**config.mk**
```make
export PLATFORM = ihp-sg13g2
export DESIGN_NAME = apb2axil_flat
export DESIGN_NICKNAME = d
export VERILOG_FILES = /design/src/rtl/apb2axil_if.sv /design/src/rtl/apb2axil.sv /design/src/flat_wrapper.sv
export SDC_FILE = /design/constraint.sdc
export NUM_CORES = 1
export LEC_CHECK = 0
export ABC_AREA = 1
export BUFFER_PORTS_ARGS = -buffer_cell sg13g2_buf_2
export CAP_MARGIN = 15
export CORE_ASPECT_RATIO = 0.8
export CORE_MARGIN = 20
export CORE_UTILIZATION = 41
export DETAILED_ROUTE_END_ITERATION = 16
export PLACE_DENSITY = 0.78
export SLEW_MARGIN = 20
export SYNTH_ARGS = -nofsm -noshare
export SYNTH_HDL_FRONTEND = slang
export SYNTH_SLANG_ARGS = --single-unit
```
**constraint.sdc**
```tcl
create_clock -name clk_i -period 2.24 [get_ports clk_i]
set_input_delay 0.224 -clock clk_i [delete_from_list [all_inputs] [get_ports clk_i]]
set_output_delay 0.224 -clock clk_i [all_outputs]
set_load 0.02 [all_outputs]
```
**src/rtl/apb2axil_if.sv**
```systemverilog
// Bus interfaces for the APB-to-AXI-lite bridge: an APB bus and an AXI-lite bus,
// each with master and slave views.
`timescale 1ns/1ps

interface apb_if #(
    parameter int AWID = 32,
    parameter int DWID = 32,
    parameter int STRB = DWID / 8
);
    logic            psel;
    logic            penable;
    logic            pwrite;
    logic [AWID-1:0] paddr;
    logic [2:0]      pprot;
    logic [DWID-1:0] pwdata;
    logic [STRB-1:0] pstrb;
    logic            pready;
    logic [DWID-1:0] prdata;
    logic            pslverr;

    modport master (
        output psel, penable, pwrite, paddr, pprot, pwdata, pstrb,
        input  pready, prdata, pslverr
    );

    modport slave (
        input  psel, penable, pwrite, paddr, pprot, pwdata, pstrb,
        output pready, prdata, pslverr
    );
endinterface

interface axil_if #(
    parameter int AWID = 32,
    parameter int DWID = 64,
    parameter int STRB = DWID / 8
);
    logic [AWID-1:0] m_axil_awaddr;
    logic [2:0]      m_axil_awprot;
    logic            m_axil_awvalid;
    logic            m_axil_awready;
    logic [DWID-1:0] m_axil_wdata;
    logic [STRB-1:0] m_axil_wstrb;
    logic            m_axil_wvalid;
    logic            m_axil_wready;
    logic [1:0]      m_axil_bresp;
    logic            m_axil_bvalid;
    logic            m_axil_bready;
    logic [AWID-1:0] m_axil_araddr;
    logic [2:0]      m_axil_arprot;
    logic            m_axil_arvalid;
    logic            m_axil_arready;
    logic [DWID-1:0] m_axil_rdata;
    logic [1:0]      m_axil_rresp;
    logic            m_axil_rvalid;
    logic            m_axil_rready;

    modport master (
        output m_axil_awaddr, m_axil_awprot, m_axil_awvalid,
        input  m_axil_awready,
        output m_axil_wdata, m_axil_wstrb, m_axil_wvalid,
        input  m_axil_wready,
        input  m_axil_bresp, m_axil_bvalid,
        output m_axil_bready,
        output m_axil_araddr, m_axil_arprot, m_axil_arvalid,
        input  m_axil_arready,
        input  m_axil_rdata, m_axil_rresp, m_axil_rvalid,
        output m_axil_rready
    );

    modport slave (
        input  m_axil_awaddr, m_axil_awprot, m_axil_awvalid,
        output m_axil_awready,
        input  m_axil_wdata, m_axil_wstrb, m_axil_wvalid,
        output m_axil_wready,
        output m_axil_bresp, m_axil_bvalid,
        input  m_axil_bready,
        input  m_axil_araddr, m_axil_arprot, m_axil_arvalid,
        output m_axil_arready,
        output m_axil_rdata, m_axil_rresp, m_axil_rvalid,
        input  m_axil_rready
    );
endinterface

```
**src/rtl/apb2axil.sv**
```systemverilog
// APB slave to AXI-lite master bridge: one APB transfer becomes exactly one AXI-lite
// read or write, with byte-lane steering between the narrow and wide data buses.
`timescale 1ns/1ps

module apb2axil #(
    parameter int AWID      = 32,
    parameter int APB_DWID  = 32,
    parameter int AXIL_DWID = 64,
    parameter int APB_STRB  = APB_DWID / 8,
    parameter int AXIL_STRB = AXIL_DWID / 8
) (
    input logic     clk_i,
    input logic     rst_i,
    apb_if.slave    apb,
    axil_if.master  axil
);

    localparam int LANES  = AXIL_DWID / APB_DWID;
    localparam int LW     = (LANES > 1) ? $clog2(LANES) : 1;
    localparam int APB_SH = $clog2(APB_STRB);

    typedef enum logic [2:0] {IDLE, WREQ, WRESP, RREQ, RDATA, DONE} state_t;

    state_t                 state;
    state_t                 state_next;
    logic [AWID-1:0]        addr_q;
    logic [2:0]             prot_q;
    logic [AXIL_DWID-1:0]   wdata_q;
    logic [AXIL_STRB-1:0]   wstrb_q;
    logic [LW-1:0]          lane_q;
    logic [LW-1:0]          lane_d;
    logic [APB_DWID-1:0]    prdata_q;
    logic                   err_q;
    logic                   aw_done;
    logic                   w_done;
    logic                   setup;
    logic                   aw_valid;
    logic                   w_valid;
    logic                   b_ready;
    logic                   ar_valid;
    logic                   r_ready;
    logic                   ready;
    logic                   unused_resp;

    assign setup       = apb.psel & ~apb.penable;
    assign unused_resp = ^{axil.m_axil_bresp[0], axil.m_axil_rresp[0]};

    // With equal bus widths there is a single lane and the address bits are ignored.
    always_comb begin
        lane_d = '0;
        if (LANES > 1) begin
            lane_d = apb.paddr[APB_SH +: LW];
        end
    end

    always_ff @(posedge clk_i or posedge rst_i) begin
        if (rst_i) begin
            state <= IDLE;
        end else begin
            state <= state_next;
        end
    end

    always_comb begin
        state_next = state;
        aw_valid   = 1'b0;
        w_valid    = 1'b0;
        b_ready    = 1'b0;
        ar_valid   = 1'b0;
        r_ready    = 1'b0;
        ready      = 1'b0;
        case (state)
            IDLE: begin
                if (setup) begin
                    state_next = apb.pwrite ? WREQ : RREQ;
                end
            end
            WREQ: begin
                aw_valid = ~aw_done;
                w_valid  = ~w_done;
                if ((aw_done | axil.m_axil_awready) & (w_done | axil.m_axil_wready)) begin
                    state_next = WRESP;
                end
            end
            WRESP: begin
                b_ready = 1'b1;
                if (axil.m_axil_bvalid) begin
                    state_next = DONE;
                end
            end
            RREQ: begin
                ar_valid = 1'b1;
                if (axil.m_axil_arready) begin
                    state_next = RDATA;
                end
            end
            RDATA: begin
                r_ready = 1'b1;
                if (axil.m_axil_rvalid) begin
                    state_next = DONE;
                end
            end
            DONE: begin
                // A dropped psel means the master abandoned the transfer; finish quietly.
                if (apb.psel & apb.penable) begin
                    ready      = 1'b1;
                    state_next = IDLE;
                end else if (!apb.psel) begin
                    state_next = IDLE;
                end
            end
            default: state_next = IDLE;
        endcase
    end

    always_ff @(posedge clk_i or posedge rst_i) begin
        if (rst_i) begin
            addr_q   <= '0;
            prot_q   <= '0;
            wdata_q  <= '0;
            wstrb_q  <= '0;
            lane_q   <= '0;
            prdata_q <= '0;
            err_q    <= 1'b0;
            aw_done  <= 1'b0;
            w_done   <= 1'b0;
        end else begin
            if (state == IDLE && setup) begin
                addr_q  <= apb.paddr;
                prot_q  <= apb.pprot;
                lane_q  <= lane_d;
                wdata_q <= {LANES{apb.pwdata}};
                wstrb_q <= AXIL_STRB'(apb.pstrb) << (int'(lane_d) * APB_STRB);
            end
            // Each channel's handshake is remembered so its valid drops independently.
            if (state == WREQ) begin
                if (aw_valid & axil.m_axil_awready) aw_done <= 1'b1;
                if (w_valid & axil.m_axil_wready)   w_done  <= 1'b1;
            end else begin
                aw_done <= 1'b0;
                w_done  <= 1'b0;
            end
            if (state == WRESP && axil.m_axil_bvalid) begin
                err_q <= axil.m_axil_bresp[1];
            end
            if (state == RDATA && axil.m_axil_rvalid) begin
                prdata_q <= axil.m_axil_rdata[int'(lane_q) * APB_DWID +: APB_DWID];
                err_q    <= axil.m_axil_rresp[1];
            end
        end
    end

    assign axil.m_axil_awaddr  = addr_q;
    assign axil.m_axil_awprot  = prot_q;
    assign axil.m_axil_awvalid = aw_valid;
    assign axil.m_axil_wdata   = wdata_q;
    assign axil.m_axil_wstrb   = wstrb_q;
    assign axil.m_axil_wvalid  = w_valid;
    assign axil.m_axil_bready  = b_ready;
    assign axil.m_axil_araddr  = addr_q;
    assign axil.m_axil_arprot  = prot_q;
    assign axil.m_axil_arvalid = ar_valid;
    assign axil.m_axil_rready  = r_ready;

    assign apb.pready  = ready;
    assign apb.pslverr = ready & err_q;
    assign apb.prdata  = prdata_q;

endmodule

```
**src/flat_wrapper.sv**
```systemverilog
// flat-port wrapper written by rule: the top's interface ports become plain ports
module apb2axil_flat 
#(
    parameter int AWID      = 32,
    parameter int APB_DWID  = 32,
    parameter int AXIL_DWID = 64,
    parameter int APB_STRB  = APB_DWID / 8,
    parameter int AXIL_STRB = AXIL_DWID / 8
)
  (clk_i, rst_i, apb_psel, apb_penable, apb_pwrite, apb_paddr, apb_pprot, apb_pwdata, apb_pstrb, apb_pready, apb_prdata, apb_pslverr, axil_m_axil_awaddr, axil_m_axil_awprot, axil_m_axil_awvalid, axil_m_axil_awready, axil_m_axil_wdata, axil_m_axil_wstrb, axil_m_axil_wvalid, axil_m_axil_wready, axil_m_axil_bresp, axil_m_axil_bvalid, axil_m_axil_bready, axil_m_axil_araddr, axil_m_axil_arprot, axil_m_axil_arvalid, axil_m_axil_arready, axil_m_axil_rdata, axil_m_axil_rresp, axil_m_axil_rvalid, axil_m_axil_rready);
  apb_if #(.AWID(AWID), .DWID(APB_DWID)) apb_i ();
  axil_if #(.AWID(AWID), .DWID(AXIL_DWID)) axil_i ();
  input logic clk_i;
  input logic rst_i;
  input wire logic [$bits(apb_i.psel)-1:0] apb_psel;
  input wire logic [$bits(apb_i.penable)-1:0] apb_penable;
  input wire logic [$bits(apb_i.pwrite)-1:0] apb_pwrite;
  input wire logic [$bits(apb_i.paddr)-1:0] apb_paddr;
  input wire logic [$bits(apb_i.pprot)-1:0] apb_pprot;
  input wire logic [$bits(apb_i.pwdata)-1:0] apb_pwdata;
  input wire logic [$bits(apb_i.pstrb)-1:0] apb_pstrb;
  output wire logic [$bits(apb_i.pready)-1:0] apb_pready;
  output wire logic [$bits(apb_i.prdata)-1:0] apb_prdata;
  output wire logic [$bits(apb_i.pslverr)-1:0] apb_pslverr;
  output wire logic [$bits(axil_i.m_axil_awaddr)-1:0] axil_m_axil_awaddr;
  output wire logic [$bits(axil_i.m_axil_awprot)-1:0] axil_m_axil_awprot;
  output wire logic [$bits(axil_i.m_axil_awvalid)-1:0] axil_m_axil_awvalid;
  input wire logic [$bits(axil_i.m_axil_awready)-1:0] axil_m_axil_awready;
  output wire logic [$bits(axil_i.m_axil_wdata)-1:0] axil_m_axil_wdata;
  output wire logic [$bits(axil_i.m_axil_wstrb)-1:0] axil_m_axil_wstrb;
  output wire logic [$bits(axil_i.m_axil_wvalid)-1:0] axil_m_axil_wvalid;
  input wire logic [$bits(axil_i.m_axil_wready)-1:0] axil_m_axil_wready;
  input wire logic [$bits(axil_i.m_axil_bresp)-1:0] axil_m_axil_bresp;
  input wire logic [$bits(axil_i.m_axil_bvalid)-1:0] axil_m_axil_bvalid;
  output wire logic [$bits(axil_i.m_axil_bready)-1:0] axil_m_axil_bready;
  output wire logic [$bits(axil_i.m_axil_araddr)-1:0] axil_m_axil_araddr;
  output wire logic [$bits(axil_i.m_axil_arprot)-1:0] axil_m_axil_arprot;
  output wire logic [$bits(axil_i.m_axil_arvalid)-1:0] axil_m_axil_arvalid;
  input wire logic [$bits(axil_i.m_axil_arready)-1:0] axil_m_axil_arready;
  input wire logic [$bits(axil_i.m_axil_rdata)-1:0] axil_m_axil_rdata;
  input wire logic [$bits(axil_i.m_axil_rresp)-1:0] axil_m_axil_rresp;
  input wire logic [$bits(axil_i.m_axil_rvalid)-1:0] axil_m_axil_rvalid;
  output wire logic [$bits(axil_i.m_axil_rready)-1:0] axil_m_axil_rready;
  assign apb_i.psel = apb_psel;
  assign apb_i.penable = apb_penable;
  assign apb_i.pwrite = apb_pwrite;
  assign apb_i.paddr = apb_paddr;
  assign apb_i.pprot = apb_pprot;
  assign apb_i.pwdata = apb_pwdata;
  assign apb_i.pstrb = apb_pstrb;
  assign apb_pready = apb_i.pready;
  assign apb_prdata = apb_i.prdata;
  assign apb_pslverr = apb_i.pslverr;
  assign axil_m_axil_awaddr = axil_i.m_axil_awaddr;
  assign axil_m_axil_awprot = axil_i.m_axil_awprot;
  assign axil_m_axil_awvalid = axil_i.m_axil_awvalid;
  assign axil_i.m_axil_awready = axil_m_axil_awready;
  assign axil_m_axil_wdata = axil_i.m_axil_wdata;
  assign axil_m_axil_wstrb = axil_i.m_axil_wstrb;
  assign axil_m_axil_wvalid = axil_i.m_axil_wvalid;
  assign axil_i.m_axil_wready = axil_m_axil_wready;
  assign axil_i.m_axil_bresp = axil_m_axil_bresp;
  assign axil_i.m_axil_bvalid = axil_m_axil_bvalid;
  assign axil_m_axil_bready = axil_i.m_axil_bready;
  assign axil_m_axil_araddr = axil_i.m_axil_araddr;
  assign axil_m_axil_arprot = axil_i.m_axil_arprot;
  assign axil_m_axil_arvalid = axil_i.m_axil_arvalid;
  assign axil_i.m_axil_arready = axil_m_axil_arready;
  assign axil_i.m_axil_rdata = axil_m_axil_rdata;
  assign axil_i.m_axil_rresp = axil_m_axil_rresp;
  assign axil_i.m_axil_rvalid = axil_m_axil_rvalid;
  assign axil_m_axil_rready = axil_i.m_axil_rready;
  apb2axil #(.AWID(AWID), .APB_DWID(APB_DWID), .AXIL_DWID(AXIL_DWID), .APB_STRB(APB_STRB), .AXIL_STRB(AXIL_STRB)) u_core (.clk_i(clk_i), .rst_i(rst_i), .apb(apb_i), .axil(axil_i));
endmodule
```
==> results.md, run 1 <==
* Status: finished, violations left
* Failing checks: fanout limit
* Top cells by area, synth: dfrbpq_1 (60%), mux2_1 (13%), buf_1 (6.1%)
* Number of diodes at 0
* Clock tree from TritonCTS: built
* H-Tree Depth at 5
* Setup Buffers After CTS at 0
* #FFs+latches synth at 113
* Num CTS Buffers at 49
* Share of the synthesized area in the top cell type at 0.600
* Post-DP HPWL at 20800 um
* Critical path required time at 2.02 ns
* Setup tns final at 0 ns
* GP Congestion at 0.621
* First-pass GRT wire length at 35900 um
* Setup violators final at 0
* Pleak at 628 nW
* # Max-Cap Violations at 0
* Residual DRC at 0
* Fin crit period at 1.44 ns
* Metal2 WL at 13700 um
* Largest net degree at the start of global routing at 17
* Tap cell count at 0
* Die Wd at 208 um
* Hold-fix buffers, CTS at 0
* PortBufs at 327
* Syn Std Cell Area at 0.00923 sq mm
* Layout area overhead at 45.8%
* CTS Sinks at 113
* First-iteration detailed-routing DRC count at 139
* Syn. warnings at 1
* Row count at 34
* CP Class: register to primary output
* Final Hold Vio Count at 0
* Pre-CTS worst setup slack at 0.765 ns
* DRT antenna net count at 0
* RSZ-0062 raised after global routing: false
* Final Skew at 0.00383 ns
* Root Driver: buf_8
* Period Utilization, post-route at 0.645
* Post-Syn Instances at 480
* Post-CTS sizing at 0
* Clock transition at the registers of the reported paths at 0.02 ns
* Initial cell density of the core at 0.429
* Dominant cell type by area after synthesis: dfrbpq_1
* Post-Layout Cell Count at 836
* Total Wirelength at 25100 um
* Fmax at 0.692 GHz
* Setup slack after layout at 0.796 ns
* Metal4 WL at 262 um
* Remaining global-route overflow at 0
* Worst r2r src: u_core.state[0]$_DFFE_PP0P_
* Worst-Skew Late Latency at 0.36 ns
* Pins over their fanout limit at 1
* Sequential area share after synthesis at 0.600
* Via density per instance at 5.26
* Hold Crit Start: axil_m_axil_rresp[1]
* Crit path launch: u_core.state[2]$_DFFE_PP0P_
* Fin. max-slew vios at 0
* Post-Syn Area per Cell at 19.2 sq um
* Layout cell share with drive strength beyond 1 at 0.458
* Yosys cell types at 20
* WL/cell at 30.0 um
* Worst setup SP type: register
* Max_slew headroom at 0.903
* DR WL Metal3 at 11100 um
* Die height at 174 um
* Die area at 0.0362 sq mm
* Pwr dens at 809 mW/mm^2
* Crit path max fanout at 8
* Setup crit end kind: primary output
* Final Net Count at 972
* Arr. time, crit path at 1.22 ns
* Placed cells at 772
* Initial antenna violation count at 0
* CTS Buffer Depth at 3
* Core area at 0.0215 sq mm
* Worst min path class: input port to register
* Num ports at 330
* Worst-margin pin slew at 0.243 ns
* Pre-Repair DR Iteration Count at 4
* Total track usage at 0.0890
* Via count at 4396
* Synth Net Count at 629
* Vias in the first global route at 4740
* Max VDD drop at 6.24 mV
## power by group
part           internal [mW]  switching (mW)
logic                   1.45            2.00
registers               4.08           0.421
clock network           2.13           0.809
total                   7.66            3.23
## cell type report
cell class | instances | area, sq um
multi-input combinational | 259 | 2860
sequential | 113 | 5540
timing repair buffer | 383 | 3380
clock inverter | 15 | 81.6
inverter | 17 | 94.3
clock buffer | 49 | 1500
fill | 1049 | 8070
## sequential cells by signal, summed over array words and instances (netlist names)
register	cells
u_core.w_done	1
u_core.axil.m_axil_wdata	32
u_core.aw_done	1
u_core.axil.m_axil_arprot	3
u_core.axil.m_axil_araddr	32
u_core.err_q	1
u_core.state	3
u_core.axil.m_axil_wstrb	8
u_core.apb.prdata	32
## per-layer routing
layer   track usage  up-vias  share of wire
Metal3        0.143       47           0.44
Metal1            -     2324              -
Metal2        0.219     2025           0.55
Metal5            0        -              0
Metal4      0.00133        0          0.010
## cell families after synthesis
| kind of cell | count (synthesis) | share of synthesized area |
|---|---|---|
| flops | 113 | 0.600 |
| mux | 66 | 0.130 |
| simple gates | 115 | 0.102 |
| buf+inv | 108 | 0.0902 |
| compound gates | 78 | 0.0782 |
## cell usage in the layout, fill, tap and decap left out, types with 2 or more instances in the layout
cell type	netlist	layout
buf_2	9	330
dfrbpq_1	113	113
mux2_1	66	66
buf_1	77	53
nor2_1	43	43
o21ai_1	39	39
a21oi_1	35	35
nand2b_1	33	33
buf_8	3	33
inv_1	17	31
nand2_1	18	18
buf_16	0	16
nor3_1	7	7
nand3_1	7	7
a21o_1	4	4
nor2_2	2	2
and2_1	2	2
## worst max-delay path, stage by stage (launching register included)
cell	delay, ns
dfrbpq_1	0.18
buf_1	0.15
nand3_1	0.16
nor3_1	0.15
and2_1	0.12
buf_2	0.10
## cells in the mapped netlist
master    count
dfrbpq_1    113
buf_1        77
mux2_1       66
nor2_1       43
o21ai_1      39
a21oi_1      35
nand2b_1     33
nand2_1      18
inv_1        17
buf_2         9
nand3_1       7
nor3_1        7
a21o_1        4
buf_8         3
and2_1        2
buf_4         2
nor2_2        2
nand2_2       1
nand3b_1      1
nor2b_1       1
## per-stage QoR
step | hold WS (ns) | power (mW) | cell area, sq um | util
6_report | 0.0378 | 10.9 | 13500 | 0.625
3_3_place_gp | 0.282 | 7.90 | 11900 | 0.551
5_1_grt | 0.0110 | 11.4 | 13500 | 0.625
3_5_place_dp | 0.283 | 7.98 | 11900 | 0.551
2_1_floorplan | 0.314 | 6.54 | 9230 | -
4_1_cts | 0.0129 | 11.0 | 13500 | 0.625
## final timing paths
check,slack (ns),depth (start not counted),to
min in group asynchronous,0.31,3,u_core.axil.m_axil_araddr[9]$_DFFE_PP0P_
min,0.04,3,u_core.err_q$_DFFE_PP0P_
max reg2reg,0.82,6,u_core.axil.m_axil_wdata[39]$_DFFE_PP0P_
max,0.80,5,apb_pslverr
max in group asynchronous,1.52,5,u_core.apb.prdata[18]$_DFFE_PP0P_
min reg2reg,0.29,2,u_core.axil.m_axil_wstrb[7]$_DFFE_PP0P_
(Power assumes the default switching activity.)
==> run 2, diff against run 1 <==
==> constraint.sdc (replaced) <==
create_clock -name clk_i -period 1.2 [get_ports clk_i]
set_input_delay 0.12 -clock clk_i [delete_from_list [all_inputs] [get_ports clk_i]]
set_output_delay 0.12 -clock clk_i [all_outputs]
set_load 0.02 [all_outputs]
==> results.md, run 2 (synthesis gave the netlist of run 1 again) <==
* Remaining global-route overflow at 0 (unchanged)
* WHS Endpoint: u_core.state[1]$_DFFE_PP0P_
* Worst r2r src: u_core.state[0]$_DFFE_PP0P_
* Clock tree from TritonCTS: built
* CP Class: register to primary output
* Final Skew at 0.00714 ns (+0.00331 ns)
* WL/cell at 31.7 um (+5.5%)
* Post-Layout Cell Count at 954 (+14%)
* Worst-Skew Late Latency at 0.36 ns (about the same)
* R2r worst-path depth at 8 (+2)
* Max VDD drop at 16.6 mV (+170%)
* Worst min path class: input port to register
* Setup crit end kind: primary output
* Pins over their fanout limit at 1 (unchanged)
* GP Congestion at 0.636 (+2.4%)
* Number of diodes at 0 (unchanged)
* Tap cell count at 0 (unchanged)
* # Max-Cap Violations at 0 (unchanged)
* DRT antenna net count at 0 (unchanged)
* Most common cell after layout, fill and taps aside: buf_2
* Vias in the first global route at 5437 (+15%)
* Die Wd at 208 um (unchanged)
* Post-DP HPWL at 21200 um (+1.9%)
* Total Wirelength at 30200 um (+20%)
* Failing checks: fanout limit, setup timing
* Arr. time, crit path at 1.08 ns (-0.14 ns)
* Final Net Count at 1090 (+12%)
* Root Driver: buf_8
* Worst setup SP type: register
* Residual DRC at 0 (unchanged)
* Clock transition at the registers of the reported paths at 0.02 ns (about the same)
* Multi-input logic area at 0.00289 sq mm (+1.1%)
* First-pass GRT wire length at 43000 um (+20%)
* Num CTS Buffers at 49 (unchanged)
* Max_slew headroom at 0.900 (-0.00283)
* Setup slack after layout at -0.00451 ns (-0.800 ns)
* Placed Area at 0.0121 sq mm (+1.9%)
* Worst-margin pin slew at 0.250 ns (+0.00710 ns)
* CTS Sinks at 113 (unchanged)
* Die height at 174 um (unchanged)
* Reg2reg setup slack at 0.06 ns (-0.76 ns)
* Fmax at 0.830 GHz
* Final Hold Vio Count at 0 (unchanged)
* Fin. max-slew vios at 0 (unchanged)
* Post-route cell area at 0.0156 sq mm (+16%)
* Hold Crit Start: apb_pwrite
* Initial cell density of the core at 0.429 (unchanged)
* Die area at 0.0362 sq mm (unchanged)
* Initial antenna violation count at 0 (unchanged)
* Fillers at 884 (-16%)
* Core area at 0.0215 sq mm (unchanged)
* Pleak at 550 nW (-12%)
* Crit path max fanout at 5 (-3)
* Most frequent cells in the layout: buf_2 (338), dfrbpq_1 (111), dlygate4sd3_1 (101)
* CTS Buffer Depth at 3 (unchanged)
* Register area at 0.00554 sq mm (about the same)
* Row count at 34 (unchanged)
* Pre-Repair DR Iteration Count at 4 (unchanged)
* Final core utilization at 0.724 (+0.0994)
* R2R Path End: u_core.axil.m_axil_wdata[33]$_DFFE_PP0P_
* Setup violators final at 1 (+1)
* First-iteration detailed-routing DRC count at 247 (+78%)
* Period Utilization, post-route at 1.00
* Layout cell share with drive strength beyond 1 at 0.441 (-0.0168)
* H-Tree Depth at 5 (unchanged)
* Via density per instance at 5.36 (+1.9%)
* Via count at 5113 (+16%)
* Largest net degree at the start of global routing at 17 (unchanged)
* Total track usage at 0.107 (+0.0181)
* Pwr dens at 1360 mW/mm^2 (+68%)
* Status: finished, violations left
* Fin crit period at 1.20 ns
* Critical path required time at 1.08 ns (-0.94 ns)
* Worst hold slack at 0.0157 ns (-0.0220 ns)
* Num ports at 330 (unchanged)
* Placed cells at 781 (+1.2%)
* RSZ-0062 raised after global routing: true
* PortBufs at 327 (unchanged)
* Layout area overhead at 69.0%
* Worst hold path depth at 4 (+1)
-- run 2: cell count changes in the layout (fill, tap and decap cells not counted), moves of 2 or more --
cell	change
buf_4	+6
nor3_1	-3
buf_8	+14
buf_2	+8
dfrbpq_2	+2
buf_1	-12
nor2_2	+2
dfrbpq_1	-2
nor2_1	-2
nor3_2	+3
dlygate4sd3_1	+101
-- run 2: layout make-up --
cell class | count | share of cell area
clock inverters | 15 | 0.00524
repair buffers | 501 | 0.351
flip-flops and latches | 113 | 0.355
clock buffers | 49 | 0.0965
multi-input cells | 259 | 0.186
inverters | 17 | 0.00640
-- run 2: power by group --
part	internal, mW	switching [mW]
Sequential	7.62	0.848
Clock	3.98	1.55
Combinational	3.20	3.99
-- run 2: what timing repair did --
action,in CTS,in global routing
hold endpoints to repair,101,1
setup buffers,6,2
hold buffers,100,1
endpoints found under the setup margin,9,35
resized for setup,13,22
pin swaps,3,5
-- run 2: routing by layer --
metal | routed length [um] | track usage | share of wire | vias up
Metal4 | 930 | 0.00520 | 0.031 | 0
Metal3 | 12700 | 0.160 | 0.42 | 116
Metal5 | 0 | 0 | 0 | -
Metal2 | 16600 | 0.275 | 0.55 | 2424
Metal1 | - | - | - | 2573
-- run 2: how the worst max path moves through the flow --
stage / cells after the start / endpoint / start / slack [ns]
4_1_cts: 5 / apb_pslverr / u_core.state[0]$_DFFE_PP0P_ / -0.06
6_report: 5 / apb_pslverr / u_core.state[1]$_DFFE_PP0P_ / -0.005
3_5_place_dp: 6 / u_core.axil.m_axil_araddr[13]$_DFFE_PP0P_ / u_core.state[1]$_DFFE_PP0P_ / -0.01
2_1_floorplan: 6 / u_core.axil.m_axil_araddr[0]$_DFFE_PP0P_ / u_core.state[0]$_DFFE_PP0P_ / 0.22
3_3_place_gp: 6 / u_core.axil.m_axil_araddr[15]$_DFFE_PP0P_ / u_core.state[1]$_DFFE_PP0P_ / 0.05
5_1_grt: 5 / apb_pslverr / u_core.state[1]$_DFFE_PP0P_ / -0.08
-- run 2: per-stage QoR --
stage | power (mW) | setup WS (ns) | setup TNS (ns)
floorplan | 12.2 | 0.221 | 0
global placement | 14.9 | 0.0460 | 0
detailed placement | 15.1 | -0.0124 | -0.0589
CTS | 21.0 | -0.0624 | -0.113
global route | 22.1 | -0.0833 | -0.524
finish | 21.2 | -0.00451 | -0.00451
-- run 2: worst max-delay path, stage by stage (launching register included) --
cell	delay, ns
dfrbpq_2	0.19
inv_2	0.06
nand3_1	0.15
nor3_2	0.11
and2_1	0.13
buf_8	0.08
